--- src/rtl/dl_fifo_mem.sv ---
// Storage array for dl_fifo: one synchronous write port, one combinational read port.
// Contents are deliberately left unreset; occupancy tracking lives in the control logic.
`ifndef DL_FIFO_MEM_SV
`define DL_FIFO_MEM_SV

module dl_fifo_mem #(
    parameter int NUM_BITS = 32,
    parameter int DEPTH    = 4
) (
    input  logic                       clk,
    input  logic                       wr_en,
    input  logic [$clog2(DEPTH)-1:0]   wr_addr,
    input  logic [NUM_BITS-1:0]        wr_data,
    input  logic [$clog2(DEPTH)-1:0]   rd_addr,
    output logic [NUM_BITS-1:0]        rd_data
);

    logic [NUM_BITS-1:0] mem_q [DEPTH];

    always_ff @(posedge clk) begin
        if (wr_en) begin
            mem_q[wr_addr] <= wr_data;
        end
    end

    assign rd_data = mem_q[rd_addr];

endmodule

`endif

--- src/rtl/dl_fifo.sv ---
// First-word-fall-through FIFO with valid/ready handshakes on both sides.
// Pointer and occupancy control lives here; storage is delegated to dl_fifo_mem.
`ifndef DL_FIFO_SV
`define DL_FIFO_SV

module dl_fifo #(
    parameter int NUM_BITS = 32,
    parameter int DEPTH    = 4
) (
    input  logic                       clk,
    input  logic                       rst,
    input  logic                       enq_val,
    output logic                       enq_rdy,
    input  logic [NUM_BITS-1:0]        enq_data,
    output logic                       deq_val,
    input  logic                       deq_rdy,
    output logic [NUM_BITS-1:0]        deq_data,
    output logic [$clog2(DEPTH):0]     count,
    output logic                       full,
    output logic                       empty
);

    localparam int PTR_W = $clog2(DEPTH);
    localparam int CNT_W = PTR_W + 1;

    logic [PTR_W-1:0] wr_ptr_q, wr_ptr_d;
    logic [PTR_W-1:0] rd_ptr_q, rd_ptr_d;
    logic [CNT_W-1:0] count_q, count_d;
    logic             enq_fire;
    logic             deq_fire;

    // Status flags come only from registered occupancy, so the handshakes never
    // combinationally depend on the opposite side's input.
    assign full    = (count_q == CNT_W'(DEPTH));
    assign empty   = (count_q == '0);
    assign count   = count_q;
    assign enq_rdy = ~full;
    assign deq_val = ~empty;

    assign enq_fire = enq_val & enq_rdy;
    assign deq_fire = deq_val & deq_rdy;

    always_comb begin
        wr_ptr_d = wr_ptr_q;
        rd_ptr_d = rd_ptr_q;
        count_d  = count_q;
        if (enq_fire) begin
            wr_ptr_d = wr_ptr_q + PTR_W'(1);
        end
        if (deq_fire) begin
            rd_ptr_d = rd_ptr_q + PTR_W'(1);
        end
        if (enq_fire && !deq_fire) begin
            count_d = count_q + CNT_W'(1);
        end else if (deq_fire && !enq_fire) begin
            count_d = count_q - CNT_W'(1);
        end
    end

    always_ff @(posedge clk) begin
        if (rst) begin
            wr_ptr_q <= '0;
            rd_ptr_q <= '0;
            count_q  <= '0;
        end else begin
            wr_ptr_q <= wr_ptr_d;
            rd_ptr_q <= rd_ptr_d;
            count_q  <= count_d;
        end
    end

    // Writes are suppressed during reset so a discarded word never lands in storage.
    dl_fifo_mem #(
        .NUM_BITS (NUM_BITS),
        .DEPTH    (DEPTH)
    ) u_mem (
        .clk     (clk),
        .wr_en   (enq_fire & ~rst),
        .wr_addr (wr_ptr_q),
        .wr_data (enq_data),
        .rd_addr (rd_ptr_q),
        .rd_data (deq_data)
    );

endmodule

`endif

--- config.mk ---
export PLATFORM = ihp-sg13g2
export DESIGN_NAME = dl_fifo
export DESIGN_NICKNAME = d
export VERILOG_FILES = /design/src/rtl/dl_fifo_mem.sv /design/src/rtl/dl_fifo.sv
export SDC_FILE = /design/constraint.sdc
export NUM_CORES = 1
export LEC_CHECK = 0
export BUFFER_PORTS_ARGS = -buffer_cell sg13g2_buf_4
export CAP_MARGIN = 25
export CELL_PAD_IN_SITES_DETAIL_PLACEMENT = 0
export CELL_PAD_IN_SITES_GLOBAL_PLACEMENT = 1
export CORE_MARGIN = 20
export CORE_UTILIZATION = 54
export CTS_CLUSTER_SIZE = 5
export DETAILED_ROUTE_END_ITERATION = 6
export PLACE_DENSITY_LB_ADDON = 0.1
export SKIP_LAST_GASP = 1
export SLEW_MARGIN = 20
export SYNTH_ARGS = -nofsm -noshare
export SYNTH_HDL_FRONTEND = slang
export SYNTH_SLANG_ARGS = --single-unit
--- constraint.sdc ---
create_clock -name clk -period 3.4 [get_ports clk]
set_clock_uncertainty 0.05 [all_clocks]
set_input_delay 0.34 -clock clk [delete_from_list [all_inputs] [get_ports clk]]
set_output_delay 0.34 -clock clk [all_outputs]
set_load 0.005 [all_outputs]
# --- After elaboration in Yosys (flattened, before gate mapping) ---
# Memory sizes are Yosys's and may differ from the RTL's. A register that Yosys moved wholly into a read port is not among the register bits.
# Index checks and enable logic that the tools add are counted.
classes:
  add_sub_neg: 4
  eq_ne: 1
  n_mux: 6
  bitwise: 6
  reduce_logical: 6
ops:
  columns: ["cell", "n"]
  rows:
  - ["3-bit 2-to-1 mux", 2]
  - ["2-bit by 1-bit adder with 2-bit output, second input constant", 2]
  - ["2-bit 2-to-1 mux", 2]
  - ["3-bit by 1-bit adder with 3-bit output, second input constant", 1]
  - ["1-bit AND", 3]
  - ["3-bit == test, second input constant", 1]
  - ["3-bit zero test", 1]
  - ["1-bit inverter", 3]
  - ["3-bit by 1-bit subtractor with 3-bit output, second input constant", 1]
  - ["1-bit logical AND", 2]
  - ["1-bit zero test", 2]
  - ["1-bit 2-to-1 mux", 2]
  - ["2-bit nonzero test", 1]
word_totals:
  ff_bits: 7
  mem_bits_rw: 128
  output_inout_bits: 39
  mem_count: 1
memory_table:
  columns: ["memory", "depth", "word_bits", "rd", "rd_clocked_by_memory_dff", "wr", "line_no", "text"]
  rows:
  - ["u_mem.mem_q", 4, 32, 1, 1, 1, "dl_fifo_mem.sv:18", "logic [NUM_BITS-1:0] mem_q [DEPTH];"]

# --- Depth between registers and ports, before layout ---
# Gate-level depths: netlist of the first run.
logic_depth:
  ltp_word: 7
  depth_mapped: 8

# --- Modules after synthesis ---
# A second synthesis of the first run with hierarchy kept.
unflattened:
  cells_unflattened: 373
  hier_area_um2: 11046.1
by_module_without_submodules:
  columns: ["module", "instances", "cells_per_inst", "area_per_inst_um2"]
  rows:
  - ["dl_fifo_mem", 1, 317, 10211.4]
  - ["dl_fifo", 1, 56, 834.6]

# --- Worst setup path before layout of the first run ---
# No wires, ideal clock.
synth_timing:
  path_kind: "flip-flop to flip-flop"
  startpoint: "register count_q[0] (netlist: count[0])"
  endpoint: "memory u_mem.mem_q[2][10]"
  t_arrival_ns: 1.145
  setup_slack_ns: 2.083
  stages_incl_launch_ff: 8
  n_path_buf: 3
  synth_period_minus_slack_ns: 1.317
  path_cell_list: "dfrbpq_1 buf_16 nand2b_2 o21ai_1 buf_4 nor4_2 buf_8 mux2_1"
synth_between:
  elab_chain_len: 6
synth_rtl:
  columns: ["element", "line_no", "text"]
  rows:
  - ["from (decl)", "dl_fifo.sv:28", "logic [CNT_W-1:0] count_q, count_d;"]
  - ["from (signal assigned)", "dl_fifo.sv:68", "count_q <= count_d;"]
  - ["3-bit == test", "dl_fifo.sv:34", "assign full = (count_q == CNT_W'(DEPTH));"]
  - ["1-bit inverter", "dl_fifo.sv:37", "assign enq_rdy = ~full;"]
  - ["1-bit AND", "dl_fifo.sv:40", "assign enq_fire = enq_val & enq_rdy;"]
  - ["1-bit AND", "dl_fifo.sv:78", ".wr_en (enq_fire & ~rst),"]
  - ["1-bit 2-to-1 mux", "dl_fifo_mem.sv:21", "if (wr_en) begin"]
  - ["1-bit 2-to-1 mux (implied by the code)", "dl_fifo_mem.sv:22", "mem_q[wr_addr] <= wr_data;"]
  - ["to (decl)", "dl_fifo_mem.sv:18", null]
# Every way passes these cells.

==> results of run 1 <==
-- worst min path at each step --
stage	end	slack, ns	depth (start not counted)
2_1_floorplan	u_mem.mem_q[2][10]$_DFFE_PP_	0.25	1
3_3_place_gp	u_mem.mem_q[3][28]$_DFFE_PP_	0.26	1
3_5_place_dp	u_mem.mem_q[2][3]$_DFFE_PP_	0.26	1
4_1_cts	u_mem.mem_q[0][9]$_DFFE_PP_	0.11	2
5_1_grt	u_mem.mem_q[0][9]$_DFFE_PP_	0.1	2
6_report	u_mem.mem_q[0][9]$_DFFE_PP_	0.12	2
-- where the power goes --
group	internal, mW	switching, mW	total, mW
clock network	1.40	0.581	1.98
logic	0.438	0.186	0.624
registers	2.75	0.151	2.90
total	4.59	0.919	5.51
-- logic make-up (layout without fill, tap and decap cells) --
group                     after synthesis  after routing  share of synthesized area, %
other                                   1            137                        0.0648
and+or+nand+nor                        29             29                          2.71
DFF                                   137            137                          59.9
AOI/OAI and AO/OA                       7              7                         0.664
muxes                                 161            161                          31.8
buffers and inverters                  34            167                          4.41
xor gates and xnor gates                3              3                         0.389
-- cell type report --
cell class                      count  share of cell area (%)
Timing Repair Buffer              103                    8.82
Clock buffer                       49                    10.3
Multi-Input combinational cell    200                    27.4
Clock inverter                      9                   0.336
Inverter                            6                   0.224
Sequential cell                   137                    46.1
Tie cell                          137                    6.83
-- flip-flops by register name, indices dropped and copies added, names as in the netlist, named ones only --
signal       flops
u_mem.mem_q    128
count            3
rd_ptr_q         2
wr_ptr_q         2
-- synthesized netlist by cell type --
cell type,count,area [um^2]
dfrbpq_1,137,6710
mux2_1,125,2270
mux4_1,32,1220
buf_4,8,116
nor2_1,8,58.1
buf_8,7,165
buf_1,6,43.5
inv_1,6,32.7
buf_2,5,45.4
nor2b_1,5,45.4
mux2_2,4,79.8
nand2_1,3,21.8
o21ai_1,3,27.2
a21oi_1,2,18.1
a221oi_1,2,29.0
buf_16,2,90.7
nand3_1,2,18.1
nor4_2,2,43.5
or4_2,2,32.7
xor2_1,2,29.0
and2_1,1,9.07
and3_1,1,12.7
nand2b_2,1,14.5
nor3_1,1,9.07
nor4_1,1,10.9
or3_1,1,12.7
or3_2,1,14.5
tiehi,1,7.26
xnor2_1,1,14.5
-- stage by stage --
| stage | util [%] | instance area, um^2 | power [mW] | cells | hold WS (ns) |
|---|---|---|---|---|---|
| 5_1_grt | 72.6 | 14600 | 5.69 | 641 | 0.0982 |
| 4_1_cts | 72.6 | 14600 | 5.54 | 641 | 0.106 |
| 2_1_floorplan | - | 12200 | 3.27 | 508 | 0.249 |
| 6_report | 72.6 | 14600 | 5.51 | 641 | 0.124 |
| 3_5_place_dp | 64.8 | 13000 | 3.55 | 583 | 0.260 |
| 3_3_place_gp | 64.8 | 13000 | 3.52 | 583 | 0.258 |
-- layer usage --
metal | vias to the layer above | wire length, um | track usage, %
Metal1 | 1921 | - | -
Metal3 | 29 | 8080 | 12.1
Metal2 | 1628 | 10200 | 18.9
Metal5 | - | 0 | 0
Metal4 | 0 | 239 | 0.254
==> results.yml, run 1 <==
critical_path:
  cp-endpoint: "deq_data[14]"
  worst-setup-path-type: "reg2out"
  startpoint_type: "register"
  critPathSlowestCell: "buf_1"
  r2r_cells: 6
  worst_ep_arrival_time_ns: 1.81
  critPathTopFamily: "buffers and inverters"
  cp.required_ns: 3.01
  path_common_cell: "buf_1"
  critPathBufInv: 3
  rrSetupSlack_ns: 1.54
  rr_endpoint: "u_mem.mem_q[1][20]$_DFFE_PP_"
  endpoint_kind: "primary output"
  critPathMaxStageDelay_ns: 0.35
  crit_fanout: 7
  worst-path-stages: 4
  crit_chain: "buf_1 -> buf_1 -> mux4_1 -> buf_4"
  rr_startpoint: "count[2]$_SDFFE_PP0P_"
final_layout:
  layout_common_cells: "dfrbpq_1, tiehi, mux2_1"
  fillers: 786
  area_delta_synth_final_pct: 30.0
  regArea_um2: 6710
  layout-drive-gt1-share_pct: 20.7
  nets: 670
  antenna-diode-count: 0
  multi_input_area_um2: 3990
sta:
  period_share_pct: 64.8
  max_slew.worst_pin.slew_ns: 0.447
  fmax_mhz: 454
  worst_slack_ns: 1.20
  setup_tns_ns: 0
  setup_viol: 0
  drv_fanout: 1
  maxSlewViolCount: 0
  fin_crit_ns: 2.20
  slew_headroom_pct: 82.2
  hold_violations: 0
  grt_setup_unrepaired: "false"
global_routing:
  grt_max_degree: 17
  overflow: 0
  grt.total_usage_pct: 7.62
  grt_pass1_vias: 4119
  grt_pass1_wl_mm: 28.9
  antenna_found_initial: 0
die:
  start_util_pct: 55.8
  num_rows: 37
  chipWidth_um: 184
  ioPinCount: 75
  taps: 0
  die_area_um2: 33900
  core_um2: 20100
  dieHeight_um: 184
synth:
  ys_seq_area_share_pct: 59.9
  syn_area_um2: 11200
  avgSynthCellArea_um2: 30.1
  ys_types: 29
  ys_ff_latch: 137
  yosysWarnings: 1
  syn_inst: 372
cts:
  clock-root-buffer: "buf_8"
  clkTransAtPathRegs_ns: 0.03
  cts_tree: "done"
  clock_path_buffers: 3
  clock_sinks: 137
  cts_hold_buf: 0
  clock_latency_ns: 0.37
  cts.repair.resized: 0
  cts_htree_levels: 5
  numCtsBuffers: 49
  cts_setup_buffers: 0
routing:
  drt_pass1_iterations: 4
  drtAntennaViolNets: 0
  viasPerCell: 5.58
  drc: 0
  routed_wl_mm: 18.5
  wl_per_cell_um: 28.9
  drt_iter0_drc: 108
  vias: 3578
worst_hold_path:
  hold_path_startpoint: "enq_data[9]"
  min_path_type: "in2reg"
placed_design:
  io_buffers: 74
  place_ws_ns: 1.49
  dp_hpwl_mm: 13.7
  place.gp.congestion: 0.515
status:
  violations: "max-fanout violations"
  outcome: "finished with violations"
power:
  power.density_nw_per_um2: 378
  leakage_nw: 473
  ir_drop_mv: 2.11
job:
  maxCapViolCount: 0
No activity file was read; power rests on OpenSTA's default activity.
==> run 2: changes to the inputs <==
- CORE_UTILIZATION: 54 -> 45
- clock period: 3.4 -> 1.9 ns (I/O delays scaled with it)
==> run 2 against run 1 <==
Highest routed layer unchanged. Die area is 15% higher. Combinational power is 86% higher. Core utilization is 10 points lower. Largest power group unchanged. Sequential cell count stayed put. Critical endpoint is now deq_data[0]. The flow still finishes with violations (max-fanout violations). Critical path type unchanged.
==> results.yml, run 2 (synthesized netlist as in run 1, its figures left out) <==
sta:
  maxSlewViolCount: 0
  setup_tns_ns: 0
  max_slew.worst_pin.slew_ns: 0.396
  grt_setup_unrepaired: "false"
  fmax_mhz: 608
  hold_violations: 0
  period_share_pct: 86.6
  slew_headroom_pct: 84.2
  worst_slack_ns: 0.254
  drv_fanout: 1
  setup_viol: 0
  fin_crit_ns: 1.65
global_routing:
  grt_max_degree: 17
  antenna_found_initial: 0
  overflow: 0
  grt_pass1_wl_mm: 29.2
  grt_pass1_vias: 4238
  grt.total_usage_pct: 6.62
final_layout:
  area_delta_synth_final_pct: 35.6
  regMostFlops: "u_mem.mem_q"
  nets: 710
  layout_common_cells: "dfrbpq_1, tiehi, mux2_1"
  final-instance-count-excl-fill: 681
  antenna-diode-count: 0
  layout-drive-gt1-share_pct: 21.1
  largest_reg_flops: 128
placed_design:
  dp_hpwl_mm: 14.0
  place_inst: 591
  place.gp.congestion: 0.505
  io_buffers: 74
  place_ws_ns: 0.320
routing:
  dr_wl_metal3_mm: 8.49
  wl_metal4_um: 61
  viasPerCell: 5.26
  routed_wl_mm: 18.7
  drc: 0
  wl_per_cell_um: 27.5
  drtAntennaViolNets: 0
  drt_iter0_drc: 93
  wl_metal2_mm: 10.2
  drt_pass1_iterations: 4
  vias: 3579
die:
  start_util_pct: 45.9
  dieHeight_um: 198
  die_area_um2: 39100
  taps: 0
  chipWidth_um: 198
  core_um2: 24400
  num_rows: 41
  ioPinCount: 75
critical_path:
  endpoint_kind: "primary output"
  cp.required_ns: 1.66
  crit_fanout: 7
  startpoint_type: "register"
  worst_ep_arrival_time_ns: 1.41
  worst-setup-path-type: "reg2out"
cts:
  clock_path_buffers: 3
  cts_setup_buffers: 0
  numCtsBuffers: 49
  clkTransAtPathRegs_ns: 0.02
  cts_tree: "done"
  cts_htree_levels: 5
  clock_sinks: 137
  clock_latency_ns: 0.36
  clock-root-buffer: "buf_8"
power:
  leakage_nw: 707
  ir_drop_mv: 6.18
  power.density_nw_per_um2: 651
job:
  maxCapViolCount: 0
worst_hold_path:
  min_path_type: "in2reg"
status:
  outcome: "finished with violations"
  violations: "max-fanout violations"
-- run 2: path summary, 6_finish.rpt --
path	start	to	slack, ns	cells past startpoint
worst max-delay path	register	deq_data[0]	0.25	4
worst min-delay path	deq_rdy	rd_ptr_q[1]$_SDFFE_PP0P_	0.03	4
worst max register to register	count[2]$_SDFFE_PP0P_	u_mem.mem_q[0][7]$_DFFE_PP_	0.36	5
worst min register to register	u_mem.mem_q[1][27]$_DFFE_PP_	u_mem.mem_q[1][27]$_DFFE_PP_	0.26	1
-- run 2: timing repair --
item | in CTS | in global routing
resized for setup | 0 | 0
endpoints found under the setup margin | 0 | 0
endpoints found under the hold margin | 127 | 0
hold buffers | 32 | 0
-- run 2: area by class of cell --
class | instances | area (um^2)
Multi-Input combinational cell | 200 | 3990
Clock buffer | 49 | 1500
Sequential cell | 137 | 6710
Tie cell | 137 | 994
Timing Repair Buffer | 143 | 1910
Clock inverter | 9 | 49.0
Fill cell | 1138 | 9220
Inverter | 6 | 32.7
-- run 2: layer usage --
| metal | up-vias | global-route usage (%) | share of wire, % |
|---|---|---|---|
| Metal5 | - | 0 | 0 |
| Metal4 | 0 | 0.0228 | 0.33 |
| Metal3 | 15 | 10.9 | 45 |
| Metal2 | 1568 | 16.1 | 54 |
| Metal1 | 1996 | - | - |
-- run 2: critical path, cell delays in order (launching register included) --
cell      delay (ns)
dfrbpq_1        0.33
buf_2           0.24
buf_8           0.15
mux4_1          0.24
buf_4           0.09
-- run 2: metrics by stage --
stage          total power, mW  util, %  hold slack, ns  cell area (um^2)
2_1_floorplan             5.85        -           0.249             12200
3_3_place_gp              6.32     53.7           0.258             13100
3_5_place_dp              6.36     53.7           0.259             13100
4_1_cts                   9.96     62.2          0.0175             15200
5_1_grt                   10.2     62.2          0.0252             15200
6_report                  9.88     62.2          0.0309             15200
-- run 2: power by group --
group          switching [mW]  internal, mW  total (mW)
logic                   0.334         0.823        1.16
registers               0.264          4.92        5.19
clock network            1.03          2.51        3.54
==> run 3: changes to the inputs <==
- CORE_UTILIZATION: 45 -> 54
- clock period: 1.9 -> 2 ns (I/O delays scaled with it)
==> run 3 against run 2 <==
Hold slack improved by 0.0071 ns. Register-to-register slack improved by 0.05 ns. Cell count fell by 0.59%. Critical path type unchanged. Sequential share of layout area rose by 0.19 points. Critical path depth fell by 1. The run still ends with max-fanout violations unresolved.
==> results.yml, run 3 (synthesized netlist as in run 1, its figures left out) <==
global_routing:
  antenna_found_initial: 0
  grt.total_usage_pct: 7.39
  overflow: 0
  grt_max_degree: 17
  grt_pass1_wl_mm: 28.5
  grt_pass1_vias: 4231
final_layout:
  area_delta_synth_final_pct: 35.0
  antenna-diode-count: 0
  largest_reg_flops: 128
  final_core_util_pct: 75.3
  final-instance-count-excl-fill: 677
  nets: 706
  regMostFlops: "u_mem.mem_q"
  layout-drive-gt1-share_pct: 20.1
  layout_common_cells: "dfrbpq_1, tiehi, mux2_1"
status:
  outcome: "finished with violations"
  violations: "max-fanout violations"
routing:
  drc: 0
  drtAntennaViolNets: 0
  dr_wl_metal3_mm: 7.89
  drt_iter0_drc: 141
  vias: 3657
  wl_per_cell_um: 27.0
  drt_pass1_iterations: 4
  viasPerCell: 5.40
  routed_wl_mm: 18.3
  wl_metal2_mm: 10.3
  wl_metal4_um: 105
worst_hold_path:
  hold_path_startpoint: "deq_rdy"
  hold_path_end: "count[1]$_SDFFE_PP0P_"
  min_path_type: "in2reg"
  hold_depth: 3
critical_path:
  endpoint_kind: "primary output"
  crit_chain: "buf_1 -> mux4_1 -> buf_4"
  rr_startpoint: "count[2]$_SDFFE_PP0P_"
  crit_fanout: 7
  critPathMaxStageDelay_ns: 0.38
  r2r_cells: 5
  startpoint_type: "register"
  critPathSlowestCell: "buf_1"
  rr_endpoint: "u_mem.mem_q[2][30]$_DFFE_PP_"
  worst_ep_arrival_time_ns: 1.48
  rrSetupSlack_ns: 0.41
  cp.required_ns: 1.75
  worst-setup-path-type: "reg2out"
sta:
  setup_viol: 0
  fmax_mhz: 577
  drv_fanout: 1
  setup_tns_ns: 0
  maxSlewViolCount: 0
  period_share_pct: 86.7
  fin_crit_ns: 1.73
  hold_violations: 0
  slew_headroom_pct: 82.5
  fin_hold_ws_ns: 0.0380
  max_slew.worst_pin.slew_ns: 0.439
  grt_setup_unrepaired: "false"
power:
  ir_drop_mv: 4.17
  power.density_nw_per_um2: 620
  leakage_nw: 456
die:
  die_area_um2: 33900
  num_rows: 37
  dieHeight_um: 184
  taps: 0
  ioPinCount: 75
  chipWidth_um: 184
  start_util_pct: 55.8
  core_um2: 20100
cts:
  clock_latency_ns: 0.36
  numCtsBuffers: 49
  clock_path_buffers: 3
  cts_htree_levels: 5
  clock_sinks: 137
  clkTransAtPathRegs_ns: 0.03
  cts_tree: "done"
  clock-root-buffer: "buf_8"
  cts_setup_buffers: 0
placed_design:
  place.gp.congestion: 0.510
  io_buffers: 74
  place_inst: 587
  dp_hpwl_mm: 13.4
job:
  maxCapViolCount: 0
[run 3: stage by stage]
step	power (mW)	instance area, um^2	worst slack, ns
3_5_place_dp	6.02	13000	0.388
5_1_grt	9.68	15100	0.173
4_1_cts	9.43	15100	0.212
2_1_floorplan	5.56	12200	0.683
6_report	9.38	15100	0.267
3_3_place_gp	5.98	13000	0.461
[run 3: power breakdown]
part | switching (mW) | internal (mW) | total, mW
Sequential | 0.253 | 4.68 | 4.93
Clock | 0.971 | 2.38 | 3.35
Combinational | 0.318 | 0.778 | 1.10
Total | 1.54 | 7.83 | 9.38
[run 3: worst max-delay path by stage]
stage	from	slack, ns	to	cells past startpoint
2_1_floorplan	count[0]$_SDFFE_PP0P_	0.68	u_mem.mem_q[2][10]$_DFFE_PP_	7
3_3_place_gp	enq_val	0.46	u_mem.mem_q[2][30]$_DFFE_PP_	5
3_5_place_dp	count[2]$_SDFFE_PP0P_	0.39	u_mem.mem_q[2][30]$_DFFE_PP_	5
4_1_cts	register	0.21	deq_data[23]	3
5_1_grt	register	0.17	deq_data[23]	3
6_report	register	0.27	deq_data[23]	3
[run 3: what timing repair did]
| action | in CTS | in global routing |
|---|---|---|
| hold buffers | 32 | 0 |
| resized for setup | 0 | 0 |
| endpoints found under the hold margin | 115 | 0 |
[run 3: metal layers]
layer	vias up	part of all wire, %	global-route usage (%)
Metal2	1648	56	18.6
Metal4	0	0.58	0.0536
Metal3	21	43	11.7
Metal1	1988	-	-
Metal5	-	0	0
[run 3: cell type report]
type / instances / area [um^2]
Clock buffer: 49 / 1500
Clock inverter: 9 / 49.0
Fill cell: 726 / 4950
Inverter: 6 / 32.7
Multi-Input combinational cell: 200 / 3990
Sequential cell: 137 / 6710
Tie cell: 137 / 994
Timing Repair Buffer: 139 / 1840
[run 3: critical path: cells and delay by family (launching register included)]
family   cells  cell delay, ns
buf+inv      2            0.47
flops        1            0.31
mux          1            0.34
